The PDK used here is IHP SG13G2 with a modified .lib file: the timing, capacitance and power values were changed, while the .lef, .gds and wire RC files are unchanged. All results below are for the modified .lib, and differ from what the original PDK gives.

$ cat src/rtl/coin_input_conditioner_pkg.sv
// Shared definitions for the coin front end and the dispenser: FSM state
// encodings and coin values.
package coin_input_conditioner_pkg;

  typedef enum logic [2:0] {
    ST_IDLE     = 3'd0,
    ST_HOLD_U   = 3'd1,
    ST_HOLD_D   = 3'd2,
    ST_WAIT_REL = 3'd3,
    ST_GAP      = 3'd4
  } coin_state_e;

  localparam logic [7:0] COIN_U_VAL = 8'd1;
  localparam logic [7:0] COIN_D_VAL = 8'd2;

  function automatic logic [7:0] sat_add8(input logic [7:0] a, input logic [7:0] b);
    logic [8:0] sum;
    sum = {1'b0, a} + {1'b0, b};
    return sum[8] ? 8'hFF : sum[7:0];
  endfunction

endpackage

$ cat src/rtl/coin_input_conditioner_debounce.sv
// coin_debounce: 2-flop synchroniser, stability-counter debounce and a
// registered one-cycle rise event on the filtered level.
module coin_debounce #(
  parameter int unsigned DEB_CYCLES = 500000
) (
  input  logic clk,
  input  logic rst,
  input  logic raw,
  output logic level,
  output logic rise
);

  localparam int unsigned CW = $clog2(DEB_CYCLES + 1);
  localparam logic [CW-1:0] CNT_MAX = CW'(DEB_CYCLES - 1);

  logic          sync1_q, sync2_q;
  logic          filt_q, filt_d;
  logic          rise_q, rise_d;
  logic [CW-1:0] cnt_q, cnt_d;

  always_comb begin
    filt_d = filt_q;
    rise_d = 1'b0;
    cnt_d  = '0;
    if (sync2_q != filt_q) begin
      if (cnt_q == CNT_MAX) begin
        filt_d = sync2_q;
        rise_d = sync2_q;
      end else begin
        cnt_d = cnt_q + 1'b1;
      end
    end
  end

  always_ff @(posedge clk or posedge rst) begin
    if (rst) begin
      sync1_q <= 1'b0;
      sync2_q <= 1'b0;
      filt_q  <= 1'b0;
      rise_q  <= 1'b0;
      cnt_q   <= '0;
    end else begin
      sync1_q <= raw;
      sync2_q <= sync1_q;
      filt_q  <= filt_d;
      rise_q  <= rise_d;
      cnt_q   <= cnt_d;
    end
  end

  assign level = filt_q;
  assign rise  = rise_q;

endmodule

$ cat src/rtl/coin_input_conditioner.sv
// Coin input conditioner: debounced coin lines -> exclusive, stretched coin
// strobes with reject pulse. Optional running total under COIN_TOTAL_EN.
module coin_input_conditioner
  import coin_input_conditioner_pkg::*;
#(
  parameter int unsigned DEB_CYCLES  = 500000,
  parameter int unsigned HOLD_CYCLES = 200000
) (
  input  logic       clk,
  input  logic       rst,
  input  logic       u_raw,
  input  logic       d_raw,
  output logic       coin_u,
  output logic       coin_d,
  output logic       reject,
  output logic       busy
`ifdef COIN_TOTAL_EN
  ,
  output logic [7:0] coin_total
`endif
);

  localparam int unsigned HW = $clog2(HOLD_CYCLES + 1);
  localparam logic [HW-1:0] HOLD_MAX = HW'(HOLD_CYCLES - 1);

  logic u_level, u_rise, d_level, d_rise;

  coin_debounce #(.DEB_CYCLES(DEB_CYCLES)) u_deb (
    .clk(clk), .rst(rst), .raw(u_raw), .level(u_level), .rise(u_rise)
  );

  coin_debounce #(.DEB_CYCLES(DEB_CYCLES)) d_deb (
    .clk(clk), .rst(rst), .raw(d_raw), .level(d_level), .rise(d_rise)
  );

  coin_state_e   state_q, state_d;
  logic [HW-1:0] hold_cnt_q, hold_cnt_d;
  logic          reject_q, reject_d;

  always_comb begin
    state_d    = state_q;
    hold_cnt_d = hold_cnt_q;
    reject_d   = 1'b0;
    unique case (state_q)
      ST_IDLE: begin
        hold_cnt_d = '0;
        if (u_rise && d_rise) begin
          reject_d = 1'b1;
          state_d  = ST_WAIT_REL;
        end else if (u_rise) begin
          state_d = ST_HOLD_U;
        end else if (d_rise) begin
          state_d = ST_HOLD_D;
        end
      end
      ST_HOLD_U, ST_HOLD_D: begin
        // Only the other channel can be refused here; the strobe itself runs to completion.
        reject_d = (state_q == ST_HOLD_U) ? d_rise : u_rise;
        if (hold_cnt_q == HOLD_MAX) begin
          hold_cnt_d = '0;
          state_d    = ST_WAIT_REL;
        end else begin
          hold_cnt_d = hold_cnt_q + 1'b1;
        end
      end
      ST_WAIT_REL: begin
        reject_d   = u_rise | d_rise;
        hold_cnt_d = '0;
        if (!u_level && !d_level) state_d = ST_GAP;
      end
      ST_GAP: begin
        reject_d = u_rise | d_rise;
        if (hold_cnt_q == HOLD_MAX) begin
          hold_cnt_d = '0;
          state_d    = ST_IDLE;
        end else begin
          hold_cnt_d = hold_cnt_q + 1'b1;
        end
      end
      default: begin
        hold_cnt_d = '0;
        state_d    = ST_IDLE;
      end
    endcase
  end

  always_ff @(posedge clk or posedge rst) begin
    if (rst) begin
      state_q    <= ST_IDLE;
      hold_cnt_q <= '0;
      reject_q   <= 1'b0;
    end else begin
      state_q    <= state_d;
      hold_cnt_q <= hold_cnt_d;
      reject_q   <= reject_d;
    end
  end

  assign coin_u = (state_q == ST_HOLD_U);
  assign coin_d = (state_q == ST_HOLD_D);
  assign reject = reject_q;
  assign busy   = (state_q != ST_IDLE);

`ifdef COIN_TOTAL_EN
  logic [7:0] total_q, total_d;

  always_comb begin
    total_d = total_q;
    if (state_q == ST_IDLE && state_d == ST_HOLD_U) total_d = sat_add8(total_q, COIN_U_VAL);
    if (state_q == ST_IDLE && state_d == ST_HOLD_D) total_d = sat_add8(total_q, COIN_D_VAL);
  end

  always_ff @(posedge clk or posedge rst) begin
    if (rst) total_q <= '0;
    else     total_q <= total_d;
  end

  assign coin_total = total_q;
`endif

endmodule

$ cat config.mk
export PLATFORM = ihp-sg13g2
export DESIGN_NAME = coin_input_conditioner
export DESIGN_NICKNAME = d
export VERILOG_FILES = /design/src/rtl/coin_input_conditioner_pkg.sv /design/src/rtl/coin_input_conditioner_debounce.sv /design/src/rtl/coin_input_conditioner.sv
export SDC_FILE = /design/constraint.sdc
export NUM_CORES = 1
export LEC_CHECK = 0
export BUFFER_PORTS_ARGS = -buffer_cell sg13g2_buf_4
export CORE_ASPECT_RATIO = 1.5
export CORE_MARGIN = 24
export CORE_UTILIZATION = 37
export CTS_CLUSTER_DIAMETER = 120
export DETAILED_ROUTE_END_ITERATION = 8
export HOLD_SLACK_MARGIN = 0.06
export LIB_FILES = /design/modified/sg13g2_stdcell_typ_1p20V_25C.lib
export PLACE_DENSITY = 0.64
export SYNTH_ARGS = -nofsm -noshare
export SYNTH_HDL_FRONTEND = slang
export SYNTH_SLANG_ARGS = --single-unit
$ cat constraint.sdc
create_clock -name clk -period 6.4 [get_ports clk]
set_clock_uncertainty 0.2 [all_clocks]
set_input_delay 1.28 -clock clk [delete_from_list [all_inputs] [get_ports clk]]
set_output_delay 1.28 -clock clk [all_outputs]
set_load 0.01 [all_outputs]
$ cat ihp-sg13g2_excerpts/config.mk
# Excerpt of ihp-sg13g2/config.mk
# The design's config.mk overrides what is set with ?=.
export DONT_USE_CELLS += \
sg13g2_lgcp_1 \
sg13g2_sighold \
sg13g2_slgcp_1 \
sg13g2_dfrbp_2
export IO_PLACER_V ?= Metal2
export IO_PLACER_H ?= Metal3
export MIN_ROUTING_LAYER    ?= Metal2
export MAX_ROUTING_LAYER    ?= Metal5
$ cat ihp-sg13g2_excerpts/tech.lef
# Excerpt of ihp-sg13g2/lef/sg13g2_tech.lef
LAYER Metal1
  TYPE ROUTING ;
  DIRECTION HORIZONTAL ;
  PITCH 0.42 ;
  WIDTH 0.16 ;
END Metal1
LAYER Metal2
  TYPE ROUTING ;
  DIRECTION VERTICAL ;
  PITCH 0.48 ;
  WIDTH 0.20 ;
END Metal2
LAYER Metal3
  TYPE ROUTING ;
  DIRECTION HORIZONTAL ;
  PITCH 0.42 ;
  WIDTH 0.20 ;
END Metal3
LAYER Metal4
  TYPE ROUTING ;
  DIRECTION VERTICAL ;
  PITCH 0.48 ;
  WIDTH 0.20 ;
END Metal4
LAYER Metal5
  TYPE ROUTING ;
  DIRECTION HORIZONTAL ;
  PITCH 0.42 ;
  WIDTH 0.20 ;
END Metal5
# Excerpt of ihp-sg13g2/lef/sg13g2_stdcell.lef
SITE CoreSite
  CLASS CORE ;
  SIZE 0.48 BY 3.78 ;
END CoreSite
$ cat ihp-sg13g2_excerpts/setRC.tcl
# Excerpt of ihp-sg13g2/setRC.tcl
# kohm/um and pF/um, for estimates until the routed wires are extracted.
set_layer_rc -layer Metal2 -resistance 2.53519E-03 -capacitance 1.69121E-04
set_layer_rc -layer Metal3 -resistance 1.54329E-03 -capacitance 1.82832E-04
set_layer_rc -layer Metal4 -resistance 6.31424E-04 -capacitance 1.66454E-04
set_layer_rc -layer Metal5 -resistance 6.84051E-04 -capacitance 8.57431E-05
set_wire_rc -signal -resistance 2.07259E-03 -capacitance 1.73072E-04
set_wire_rc -clock -resistance 2.48603E-03 -capacitance 1.44812E-04
$ cat ihp-sg13g2_excerpts/modified/cells.lib
/* modified .lib: these are not the original PDK's values */
/* Excerpt of the modified library that the flow read. It holds, for a selection of cell families,
   the type with the most instances after synthesis (run 1). It also covers part of the worst setup
   path after layout (run 1). Some of that path's arcs have their delay table, with only the index
   points near the path's slews and loads. Further tables are examples, with their first few index
   points only. Other cells, attributes and tables are omitted. */
/* /design/modified/sg13g2_stdcell_typ_1p20V_25C.lib (modified) */
library (sg13g2_stdcell_typ_1p20V_25C) {
  delay_model : table_lookup;
  capacitive_load_unit (1,pf);
  leakage_power_unit : "1pW";
  time_unit : "1ns";
  voltage_unit : "1V";
  input_threshold_pct_fall : 50;
  input_threshold_pct_rise : 50;
  nom_voltage : 1.2;
  output_threshold_pct_fall : 50;
  output_threshold_pct_rise : 50;
  slew_lower_threshold_pct_fall : 20;
  slew_lower_threshold_pct_rise : 20;
  slew_upper_threshold_pct_fall : 80;
  slew_upper_threshold_pct_rise : 80;
  power_lut_template (POWER_7x7ds1) {
    variable_1 : input_transition_time;
    variable_2 : total_output_net_capacitance;
  }
  lu_table_template (TIMING_DELAY_7x7ds1) {
    variable_1 : input_net_transition;
    variable_2 : total_output_net_capacitance;
  }
  power_lut_template (passive_POWER_7x1ds1) {
    variable_1 : input_transition_time;
  }
  cell (sg13g2_a21oi_1) {
    area : 9.072;
    cell_leakage_power : 171.716;
    pin (Y) {
      direction : "output";
      function : "!((A1*A2)+B1)";
      timing () {
        related_pin : "A1";
        timing_sense : negative_unate;
        timing_type : combinational;
        cell_rise (TIMING_DELAY_7x7ds1) {
          index_1 ("0.0186, 0.0966, 0.174");
          index_2 ("0.001, 0.0234, 0.039");
          values ( \
            "0.055354, 0.21087, 0.317108", \
            "0.0857244, 0.249171, 0.35591", \
            "0.102349, 0.281373, 0.389471" \
          );
        }
      }
    }
    pin (A1) {
      direction : "input";
      capacitance : 0.00241114;
    }
    pin (A2) {
      direction : "input";
      capacitance : 0.00243959;
    }
    pin (B1) {
      direction : "input";
      capacitance : 0.00230263;
    }
  }
  cell (sg13g2_and2_1) {
    area : 9.072;
    cell_leakage_power : 149.995;
    pin (X) {
      direction : "output";
      function : "(A*B)";
      timing () {
        related_pin : "A";
        timing_sense : positive_unate;
        timing_type : combinational;
        cell_rise (TIMING_DELAY_7x7ds1) {
          index_1 ("0.0186, 0.0966, 0.174");
          index_2 ("0.001, 0.0234");
          values ( \
            "0.0835348, 0.170203", \
            "0.124094, 0.211989", \
            "0.15071, 0.239646" \
          );
        }
      }
    }
    pin (A) {
      direction : "input";
      capacitance : 0.00246628;
    }
    pin (B) {
      direction : "input";
      capacitance : 0.00246004;
    }
  }
  cell (sg13g2_buf_1) {
    area : 7.2576;
    cell_leakage_power : 116.936;
    pin (X) {
      direction : "output";
      function : "A";
      timing () {
        related_pin : "A";
        timing_sense : positive_unate;
        timing_type : combinational;
        cell_rise (TIMING_DELAY_7x7ds1) {
          index_1 ("0.0186, 0.0966");
          index_2 ("0.001, 0.0234, 0.039");
          values ( \
            "0.0521859, 0.121081, 0.166836", \
            "0.087123, 0.156689, 0.202519" \
          );
        }
      }
    }
    pin (A) {
      direction : "input";
      capacitance : 0.00228602;
    }
  }
  cell (sg13g2_buf_4) {
    area : 14.5152;
    pin (X) {
      direction : "output";
      function : "A";
      timing () {
        related_pin : "A";
        timing_sense : positive_unate;
        timing_type : combinational;
        cell_rise (TIMING_DELAY_7x7ds1) {
          index_1 ("0.0186, 0.0966");
          index_2 ("0.001, 0.0936");
          values ( \
            "0.0744058, 0.153796", \
            "0.11819, 0.198822" \
          );
        }
      }
    }
    pin (A) {
      direction : "input";
      capacitance : 0.00373917;
    }
  }
  cell (sg13g2_dfrbpq_1) {
    area : 48.9888;
    cell_leakage_power : 525.831;
    pin (Q) {
      direction : "output";
      function : "IQ";
      timing () {
        related_pin : "CLK";
        timing_sense : non_unate;
        timing_type : rising_edge;
        cell_rise (TIMING_DELAY_7x7ds1) {
          index_1 ("0.0186, 0.0966");
          index_2 ("0.001, 0.0234");
          values ( \
            "0.182885, 0.259221", \
            "0.226843, 0.303851" \
          );
        }
      }
    }
    pin (CLK) {
      direction : "input";
      capacitance : 0.00229883;
      internal_power () {
        rise_power (passive_POWER_7x1ds1) {
          index_1 ("0.0186, 0.0966");
          values ( \
            "0.00961072, 0.00927463" \
          );
        }
      }
    }
    pin (D) {
      direction : "input";
      capacitance : 0.00117828;
    }
    pin (RESET_B) {
      direction : "input";
      capacitance : 0.00422193;
    }
    ff (IQ,IQN) {
      clear : "RESET_B'";
      clocked_on : "CLK";
      next_state : "D";
    }
  }
  cell (sg13g2_inv_1) {
    area : 5.4432;
    cell_leakage_power : 58.593;
    pin (Y) {
      direction : "output";
      function : "!(A)";
      timing () {
        related_pin : "A";
        timing_sense : negative_unate;
        timing_type : combinational;
        cell_fall (TIMING_DELAY_7x7ds1) {
          index_1 ("0.0966, 0.174");
          index_2 ("0.001, 0.0234");
          values ( \
            "0.0547642, 0.162633", \
            "0.0695614, 0.209615" \
          );
        }
      }
    }
    pin (A) {
      direction : "input";
      capacitance : 0.0031542;
    }
  }
  cell (sg13g2_mux2_1) {
    area : 18.144;
    cell_leakage_power : 339.948;
    pin (X) {
      direction : "output";
      function : "(!S*A0)+(S*A1)";
      timing () {
        related_pin : "A0";
        timing_sense : positive_unate;
        timing_type : combinational;
        cell_rise (TIMING_DELAY_7x7ds1) {
          index_1 ("0.0186, 0.0966, 0.174");
          index_2 ("0.001, 0.0234, 0.039");
          values ( \
            "0.0948702, 0.179673, 0.232977", \
            "0.137516, 0.222718, 0.276138", \
            "0.166536, 0.252811, 0.306403" \
          );
        }
      }
    }
    pin (A0) {
      direction : "input";
      capacitance : 0.00339227;
    }
    pin (A1) {
      direction : "input";
      capacitance : 0.00351922;
    }
    pin (S) {
      direction : "input";
      capacitance : 0.00616138;
    }
  }
  cell (sg13g2_nand2_1) {
    area : 7.2576;
    cell_leakage_power : 122.681;
    pin (Y) {
      direction : "output";
      function : "!(A*B)";
      timing () {
        related_pin : "A";
        timing_sense : negative_unate;
        timing_type : combinational;
        cell_rise (TIMING_DELAY_7x7ds1) {
          index_1 ("0.0186, 0.0966");
          index_2 ("0.001, 0.0234");
          values ( \
            "0.0272616, 0.104232", \
            "0.0524467, 0.155416" \
          );
        }
      }
    }
    pin (A) {
      direction : "input";
      capacitance : 0.00282821;
    }
    pin (B) {
      direction : "input";
      capacitance : 0.00291856;
    }
  }
  cell (sg13g2_nor2_1) {
    area : 7.2576;
    cell_leakage_power : 101.996;
    pin (Y) {
      direction : "output";
      function : "!(A+B)";
      internal_power () {
        related_pin : "B";
        rise_power (POWER_7x7ds1) {
          index_1 ("0.0186, 0.0966, 0.174");
          index_2 ("0.001, 0.0234, 0.039");
          values ( \
            "0.00231879, 0.0027525, 0.0027551", \
            "0.0022322, 0.00248956, 0.00252643", \
            "0.00239216, 0.0024666, 0.00248637" \
          );
        }
      }
    }
    pin (A) {
      direction : "input";
      capacitance : 0.00294946;
    }
    pin (B) {
      direction : "input";
      capacitance : 0.00283149;
    }
  }
  cell (sg13g2_nor3_1) {
    area : 9.072;
    pin (Y) {
      direction : "output";
      function : "!(A+B+C)";
      timing () {
        related_pin : "A";
        timing_sense : negative_unate;
        timing_type : combinational;
        cell_rise (TIMING_DELAY_7x7ds1) {
          index_1 ("0.0186, 0.0966");
          index_2 ("0.001, 0.0234, 0.039");
          values ( \
            "0.0583426, 0.209458, 0.313228", \
            "0.0777784, 0.230268, 0.334364" \
          );
        }
      }
    }
    pin (A) {
      direction : "input";
      capacitance : 0.00292065;
    }
    pin (B) {
      direction : "input";
      capacitance : 0.00293159;
    }
    pin (C) {
      direction : "input";
      capacitance : 0.0028118;
    }
  }
  cell (sg13g2_o21ai_1) {
    area : 9.072;
    cell_leakage_power : 103.845;
    pin (Y) {
      direction : "output";
      function : "!((A1+A2)*B1)";
      timing () {
        related_pin : "A1";
        timing_sense : negative_unate;
        timing_type : combinational;
        cell_rise (TIMING_DELAY_7x7ds1) {
          index_1 ("0.0186, 0.0966, 0.174");
          index_2 ("0.001, 0.0234");
          values ( \
            "0.0868939, 0.290715", \
            "0.123953, 0.332842", \
            "0.148049, 0.368895" \
          );
        }
      }
    }
    pin (A1) {
      direction : "input";
      capacitance : 0.00394471;
    }
    pin (A2) {
      direction : "input";
      capacitance : 0.0039085;
    }
    pin (B1) {
      direction : "input";
      capacitance : 0.00375527;
    }
  }
  cell (sg13g2_or2_1) {
    area : 9.072;
    cell_leakage_power : 93.0649;
    pin (X) {
      direction : "output";
      function : "(A+B)";
      timing () {
        related_pin : "A";
        timing_sense : positive_unate;
        timing_type : combinational;
        cell_rise (TIMING_DELAY_7x7ds1) {
          index_1 ("0.0186, 0.0966, 0.174");
          index_2 ("0.001, 0.0234");
          values ( \
            "0.0772224, 0.167607", \
            "0.128137, 0.219238", \
            "0.160971, 0.253264" \
          );
        }
      }
    }
    pin (A) {
      direction : "input";
      capacitance : 0.00244406;
    }
    pin (B) {
      direction : "input";
      capacitance : 0.00227415;
    }
  }
  cell (sg13g2_xnor2_1) {
    area : 14.5152;
    cell_leakage_power : 210.348;
    pin (Y) {
      direction : "output";
      function : "!(A^B)";
      timing () {
        related_pin : "A";
        timing_sense : non_unate;
        timing_type : combinational;
        cell_rise (TIMING_DELAY_7x7ds1) {
          index_1 ("0.0186, 0.0966, 0.174");
          index_2 ("0.001, 0.0234, 0.039");
          values ( \
            "0.0429729, 0.147268, 0.218314", \
            "0.0647309, 0.172681, 0.244014", \
            "0.0782473, 0.19463, 0.26658" \
          );
        }
      }
      internal_power () {
        related_pin : "B";
        rise_power (POWER_7x7ds1) {
          index_1 ("0.0186, 0.0966");
          index_2 ("0.001, 0.0234");
          values ( \
            "0.00890922, 0.00887219", \
            "0.00853157, 0.00870813" \
          );
        }
      }
    }
    pin (A) {
      direction : "input";
      capacitance : 0.00494718;
    }
    pin (B) {
      direction : "input";
      capacitance : 0.00447771;
    }
  }
}
(results with the modified .lib)
The excerpt's cells in the synthesized netlist (run 1)
cells by type
  cell                           count  total area (um^2)
  dfrbpq_1                       68     3331.2
  nor2_1                         54     391.9
  xnor2_1                        33     479.0
  nor3_1                         20     181.4
  nand2_1                        19     137.9
  inv_1                          17     92.5
  buf_1                          14     101.6
  a21oi_1                        9      81.6
  o21ai_1                        9      81.6
  mux2_1                         5      90.7
  or2_1                          5      45.4
  and2_1                         4      36.3
  types not in the excerpt (16)  94     1094.1
  total                          351    6145.4

Worst setup path after layout (run 1), arc by arc
Extracted parasitics: loads include the wires, and delays are computed at the effective capacitance, not at the whole load.

start of the path
  kind = flip-flop to output port
  clock arrival at the launching flip-flop = 0.3070 ns

arc by arc
  cell      pins      edge in and out  wire delay to the input (ns)  slew at the input (ns)  fanout  output load (pF)  arc delay (ns)  output arrival (ns)
  dfrbpq_1  CLK -> Q  rise -> rise     0.0000                        0.0279                  3       0.0108            0.2215          0.5285
  buf_1     A -> X    rise -> rise     0.0001                        0.0621                  8       0.0318            0.1656          0.6942
  inv_1     A -> Y    rise -> fall     0.0002                        0.1422                  2       0.0077            0.1012          0.7956
  nor3_1    A -> Y    fall -> rise     0.0000                        0.0700                  1       0.0049            0.0977          0.8933
  buf_4     A -> X    rise -> rise     0.0000                        0.0842                  1       0.0126            0.1213          1.0146

at the end point
  arrival time = 1.0148 ns
  required time = 4.9200 ns
  slack = 3.9052 ns

(results with the modified .lib)
==> flow_summary.yaml, run 1 <==
run_status:
  status: "finished with violations"
  violations: "fanout limit"
power:
  ir_worst_vdd_mv: 1.39
  p_leak_nw: 743
  powerDensity_mw_per_mm2: 168
logic_synthesis:
  yosys-top-cells-area: "dfrbpq_1 54%, xnor2_1 7.8%, nor2_1 6.4%"
  synth.most_common_cell: "dfrbpq_1"
  ys_seq_area_frac: 0.542
  ys_seq_elements: 68
  synth_cells: 351
  ys_types: 28
  yosysWarningCount: 1
  synth_area_sq_mm: 0.00615
  synthDominantCellAreaShare: 0.542
  ys.flop_type: "dfrbpq_1"
  synthesis.nets: 355
  yosys-top-cells-count: "68 x dfrbpq_1, 54 x nor2_1, 33 x xnor2_1"
  synth_top_cell_by_area: "dfrbpq_1"
  avgSynthCellArea_sq_um: 17.5
clock_network:
  cts_setup_buffers: 0
  cts_buffer_depth: 2
  worstSkewPairLatency_ps: 310
  cts-buffers-inserted: 17
  clkTransAtPathRegs_ps: 30
  cts_root_buf: "buf_8"
  cts_tree: "done"
  tritoncts_num_sinks: 68
  h-tree-depth: 4
worst_setup_path:
  critical_path_class: "reg -> out"
  crit_required_ps: 4920
  cp_max_fo: 8
  r2r_slack_ps: 4620
  worstPathArrival_ps: 1010
  reg2reg_to: "u_deb.cnt_q[18]$_DFF_PP0_"
  reg2reg_depth: 4
  endpoint_kind: "primary output"
  worst_setup_path_start_kind: "register"
  reg2reg_from: "u_deb.cnt_q[8]$_DFF_PP0_"
layout:
  final_util: 0.440
  area_growth_pct: 16.7
  design_area_sq_mm: 0.00717
  fillers: 955
  diodes: 0
  drive_gt1_frac: 0.0680
  fin_nets: 391
sta:
  rsz0062_at_grt: "no"
  maxSlewViolCount: 0
  post-route-period-util: 0.390
  slew_headroom: 0.825
  tns_ps: 0
  hold_violations: 0
  drv_fanout: 1
  fmax_mhz: 401
  worst_pin_slew_ps: 439
  min_period_ps: 2490
  setup_violations: 0
global_route:
  grt_pass1_wl_mm: 15.3
  grt_pass1_vias: 2571
  grt_usage: 0.0419
  antenna_found_initial: 0
  grt_max_degree: 17
  overflow: 0
worst_hold_path:
  hold_class: "reg -> reg"
  min_from: "u_deb.rise$_DFF_PP0_"
  worstHoldEndpoint: "reject$_DFF_PP0_"
  hold_depth: 2
flow_run:
  drv_cap: 0
place:
  place_congestion: 0.476
  dp_hpwl_mm: 6.53
  io_buffer_count: 7
  postPlaceCellArea_sq_mm: 0.00631
route:
  wire_per_inst_um: 22.6
  finalWirelength_mm: 8.98
  top_layer: "Metal4"
  drt-vias-per-instance: 6.57
  route.metal3.wl_mm: 3.59
  wl_metal4_um: 312
  drt-pass1-iter-count: 4
  drt-initial-drc-count: 179
  ant_nets: 0
  drc: 0
  metal2_length_mm: 5.08
  vias: 2610
floorplanning:
  tap_cells: 0
  rows: 41
  dieArea_sq_mm: 0.0315
  core_sq_mm: 0.0163
  die_w_um: 153
  start_util: 0.377
  die_height_um: 206
  ios: 8
## sequential cells by signal (all words and copies together) (netlist names), 3 cells and up
register and flops:
d_deb.cnt_q 19, u_deb.cnt_q 19, state_q 3, hold_cnt_q 18
## timing repair
item,CTS,global route
gates resized for setup,0,0
hold buffers,2,0
hold endpoints to repair,2,0
## layer usage
| layer | up-vias | GRT usage |
|---|---|---|
| Metal1 | 1358 | - |
| Metal3 | 54 | 0.0590 |
| Metal5 | - | 0 |
| Metal4 | 0 | 0.000868 |
| Metal2 | 1198 | 0.115 |
## layout by cell type (no fill, tap or decap), drive strengths merged, types with 3 or more instances in the layout
| cell | synthesis | layout |
|---|---|---|
| a21oi | 9 | 9 |
| and2 | 4 | 4 |
| or2 | 5 | 5 |
| mux2 | 5 | 5 |
| nor2 | 54 | 54 |
| or4 | 4 | 4 |
| inv | 17 | 17 |
| nor2b | 3 | 3 |
| nand2 | 19 | 19 |
| nor3 | 21 | 21 |
| o21ai | 9 | 9 |
| nand4 | 17 | 17 |
| nand2b | 5 | 5 |
| buf | 14 | 58 |
| nand3b | 3 | 3 |
| xnor2 | 33 | 33 |
| nand3 | 12 | 12 |
| nor4 | 24 | 24 |
| xor2 | 13 | 13 |
| or3 | 4 | 4 |
| and4 | 3 | 3 |
| dfrbpq | 68 | 68 |
## worst max-delay path by stage
stage | endpoint | start | slack [ps] | depth (start not counted)
5_1_grt | coin_u | state_q[0]$_DFFE_PP0P_ | 3810 | 4
3_5_place_dp | d_deb.sync2_q$_DFF_PP0_ | rst | 3780 | 5
2_1_floorplan | d_deb.cnt_q[0]$_DFF_PP0_ | rst | 3280 | 1
4_1_cts | coin_u | state_q[0]$_DFFE_PP0P_ | 3900 | 4
6_report | coin_u | state_q[0]$_DFFE_PP0P_ | 3910 | 4
3_3_place_gp | d_deb.cnt_q[10]$_DFF_PP0_ | rst | 3820 | 5
## where the power goes
part / switching, W / internal [W] / total [W]
Sequential: 0.00000271 / 0.000504 / 0.000506
Combinational: 0.00000798 / 0.00000600 / 0.0000140
Clock: 0.000140 / 0.000541 / 0.000682
## final cells by class
cell class | instances | area, sq um | area share
sequential | 68 | 3330 | 0.464
inverter | 17 | 92.5 | 0.0129
clock buffer | 29 | 836 | 0.117
timing repair buffer | 31 | 294 | 0.0410
multi-input combinational | 252 | 2620 | 0.365
## stage by stage
step           hold slack [ps]  std cells  setup WS, ps  total power, W
2_1_floorplan             14.8        351          3280        0.000519
3_3_place_gp              26.4        366          3820        0.000524
3_5_place_dp              22.9        366          3780        0.000524
4_1_cts                    136        397          3900         0.00121
5_1_grt                    157        397          3810         0.00123
6_report                   132        397          3910         0.00120
## critical path: stages (launching register included)
cell and delay [ps]:
dfrbpq_1 220, buf_1 170, inv_1 100, nor3_1 100, buf_4 120
## cell families (layout without fill, tap and decap cells)
group	after synthesis	after routing	share of synthesized area
buffers and inverters	31	77	0.0316
xor gates and xnor gates	46	46	0.109
DFF	68	68	0.542
AOI/OAI and AO/OA	22	22	0.0354
and+or+nand+nor	179	179	0.267
muxes	5	5	0.0148
(Power assumes the default switching activity.)
==> run 2: changes to the inputs <==
--- a/config.mk
+++ b/config.mk
@@ -5,6 +5,7 @@
 export SDC_FILE = /design/constraint.sdc
 export NUM_CORES = 1
 export LEC_CHECK = 0
+export ABC_AREA = 1
 export BUFFER_PORTS_ARGS = -buffer_cell sg13g2_buf_4
 export CORE_ASPECT_RATIO = 1.5
 export CORE_MARGIN = 24
@@ -13,7 +14,7 @@
 export DETAILED_ROUTE_END_ITERATION = 8
 export HOLD_SLACK_MARGIN = 0.06
 export LIB_FILES = /design/modified/sg13g2_stdcell_typ_1p20V_25C.lib
-export PLACE_DENSITY = 0.64
+export PLACE_DENSITY = 0.65
 export SYNTH_ARGS = -nofsm -noshare
 export SYNTH_HDL_FRONTEND = slang
 export SYNTH_SLANG_ARGS = --single-unit
==> constraint.sdc (replaced) <==
create_clock -name clk -period 2.5 [get_ports clk]
set_clock_uncertainty 0.2 [all_clocks]
set_input_delay 0.5 -clock clk [delete_from_list [all_inputs] [get_ports clk]]
set_output_delay 0.5 -clock clk [all_outputs]
set_load 0.01 [all_outputs]
(results with the modified .lib)
==> run 2 against run 1 <==
Compared with the run above: utilization is 1.3 points higher; clock power increased to 2.6 times the previous value; critical path type unchanged; register-to-register slack lost 3800 ps; the run still ends with fanout limit unresolved.
==> flow_summary.yaml, run 2 <==
worst_setup_path:
  reg2reg_to: "u_deb.cnt_q[17]$_DFF_PP0_"
  path_delay_family: "buffers and inverters"
  critical_path_class: "reg -> out"
  crit_chain: "inv_1 -> nor3_1 -> buf_4"
  cp_max_fo: 5
  reg2reg_depth: 12
  r2r_slack_ps: 780
  worstPathArrival_ps: 1100
  critPathLaunch: "state_q[1]$_DFFE_PP0P_"
  path_buf_inv: 2
  critical_path_depth: 3
  worstSetupEndpoint: "coin_d"
  cp_slowest_cell: "dfrbpq_1"
  cp_slowest_stage_delay_ps: 250
  crit_required_ps: 1800
  endpoint_kind: "primary output"
  worst_setup_path_start_kind: "register"
  reg2reg_from: "u_deb.cnt_q[0]$_DFF_PP0_"
sta:
  setup_violations: 0
  hold_violations: 0
  worst_pin_slew_ps: 294
  slew_headroom: 0.883
  drv_fanout: 1
  fmax_mhz: 556
  rsz0062_at_grt: "no"
  tns_ps: 0
  maxSlewViolCount: 0
  hold_slack_ps: 88.5
  fin_ws_ps: 703
  post-route-period-util: 0.719
  min_period_ps: 1800
layout:
  diodes: 0
  drive_gt1_frac: 0.143
  mostFrequentLayoutCell: "nor2_1"
  largestRegisters: "d_deb.cnt_q: 19 flops, u_deb.cnt_q: 19 flops, hold_cnt_q: 18 flops"
  fin_nets: 394
  fillers: 889
  multi_input_area_sq_mm: 0.00203
  seqCellArea_sq_mm: 0.00333
  final_cell_mix: "81 x nor2_1, 68 x dfrbpq_1, 66 x nor3_1"
  area_growth_pct: 18.5
  design_area_sq_mm: 0.00677
logic_synthesis:
  ys_seq_area_frac: 0.583
  yosys-top-cells-count: "81 x nor2_1, 68 x dfrbpq_1, 66 x nor3_1"
  synth_area_sq_mm: 0.00571
  synth.most_common_cell: "nor2_1"
  synth_top_cell_by_area: "dfrbpq_1"
  avgSynthCellArea_sq_um: 16.3
  ys.flop_type: "dfrbpq_1"
  synth_cells: 351
  ys_seq_elements: 68
  yosys-top-cells-area: "dfrbpq_1 58%, nor3_1 10%, nor2_1 10%"
  synthDominantCellAreaShare: 0.583
  yosysWarningCount: 1
  ys_types: 22
  synthesis.nets: 355
route:
  wl_metal4_um: 171
  route.metal3.wl_mm: 3.10
  wire_per_inst_um: 19.7
  drt-initial-drc-count: 91
  vias: 2306
  finalWirelength_mm: 7.89
  metal2_length_mm: 4.62
  drt-pass1-iter-count: 4
  drt-vias-per-instance: 5.77
  ant_nets: 0
  drc: 0
run_status:
  violations: "fanout limit"
  status: "finished with violations"
floorplanning:
  die_w_um: 149
  ios: 8
  start_util: 0.383
  core_sq_mm: 0.0149
  tap_cells: 0
  die_height_um: 200
  rows: 39
  dieArea_sq_mm: 0.0299
worst_hold_path:
  hold_class: "in -> reg"
clock_network:
  cts_setup_buffers: 0
  cts_resized: 0
  cts_buffer_depth: 2
  tritoncts_num_sinks: 68
  cts_tree: "done"
  worstSkewPairLatency_ps: 310
  clkTransAtPathRegs_ps: 30
  cts-buffers-inserted: 17
  postCtsHoldBufs: 2
  h-tree-depth: 4
  cts_root_buf: "buf_8"
global_route:
  grt_pass1_wl_mm: 13.6
  antenna_found_initial: 0
  overflow: 0
  grt_usage: 0.0412
  grt_max_degree: 17
  grt_pass1_vias: 2433
power:
  p_leak_nw: 666
  powerDensity_mw_per_mm2: 454
  finalPower_w: 0.00307
  ir_worst_vdd_mv: 4.80
place:
  dp_hpwl_mm: 5.76
  place_ws_ps: 764
  place_congestion: 0.463
  io_buffer_count: 7
  postPlaceCellArea_sq_mm: 0.00590
flow_run:
  drv_cap: 0
==> run 2: cell count changes after synthesis, moves of 9 or more <==
cell and change:
nor3_1 +46, inv_1 +43, xnor2_1 -30, nor2_1 +27
nand2_2 +15, nand4_1 -15, nor4_1 -13, xor2_1 -13
nand2_1 -12, buf_1 -11, nand3_1 -9
==> run 2: kinds of logic after synthesis <==
group / count (synthesis) / share of synthesized area
compound gates: 8 / 0.0127
xor+xnor: 3 / 0.00762
buf+inv: 64 / 0.0622
flops: 68 / 0.583
simple gates: 208 / 0.334
==> run 2: per-stage QoR <==
step / std cells / utilization
5_1_grt: 400 / 0.453
6_report: 400 / 0.453
3_5_place_dp: 369 / 0.395
2_1_floorplan: 351 / -
3_3_place_gp: 369 / 0.395
4_1_cts: 400 / 0.453
==> run 2: cell type report <==
| cell class | instances | area share |
|---|---|---|
| clock buffer | 29 | 0.124 |
| inverter | 61 | 0.0493 |
| multi-input combinational | 219 | 0.299 |
| sequential | 68 | 0.492 |
| timing repair buffer | 23 | 0.0354 |
==> run 2: how the worst min path moves through the flow <==
stage | start | end | slack (ps) | cells past startpoint
2_1_floorplan | d_deb.sync1_q$_DFF_PP0_ | d_deb.sync2_q$_DFF_PP0_ | 10 | 0
3_3_place_gp | d_deb.sync1_q$_DFF_PP0_ | d_deb.sync2_q$_DFF_PP0_ | 20 | 0
3_5_place_dp | u_deb.sync1_q$_DFF_PP0_ | u_deb.sync2_q$_DFF_PP0_ | 20 | 0
4_1_cts | u_raw | u_deb.sync1_q$_DFF_PP0_ | 80 | 1
5_1_grt | d_raw | d_deb.sync1_q$_DFF_PP0_ | 60 | 1
6_report | u_raw | u_deb.sync1_q$_DFF_PP0_ | 90 | 1
==> run 2: per-layer routing <==
metal,track usage,share of wire,vias to the layer above
Metal5,0,0,-
Metal4,0.00245,0.022,0
Metal3,0.0596,0.39,25
Metal2,0.108,0.59,999
Metal1,-,-,1282
==> run 2: power breakdown <==
part           internal, W  switching [W]
clock              0.00138       0.000361
combinational    0.0000158      0.0000219
sequential         0.00129     0.00000340
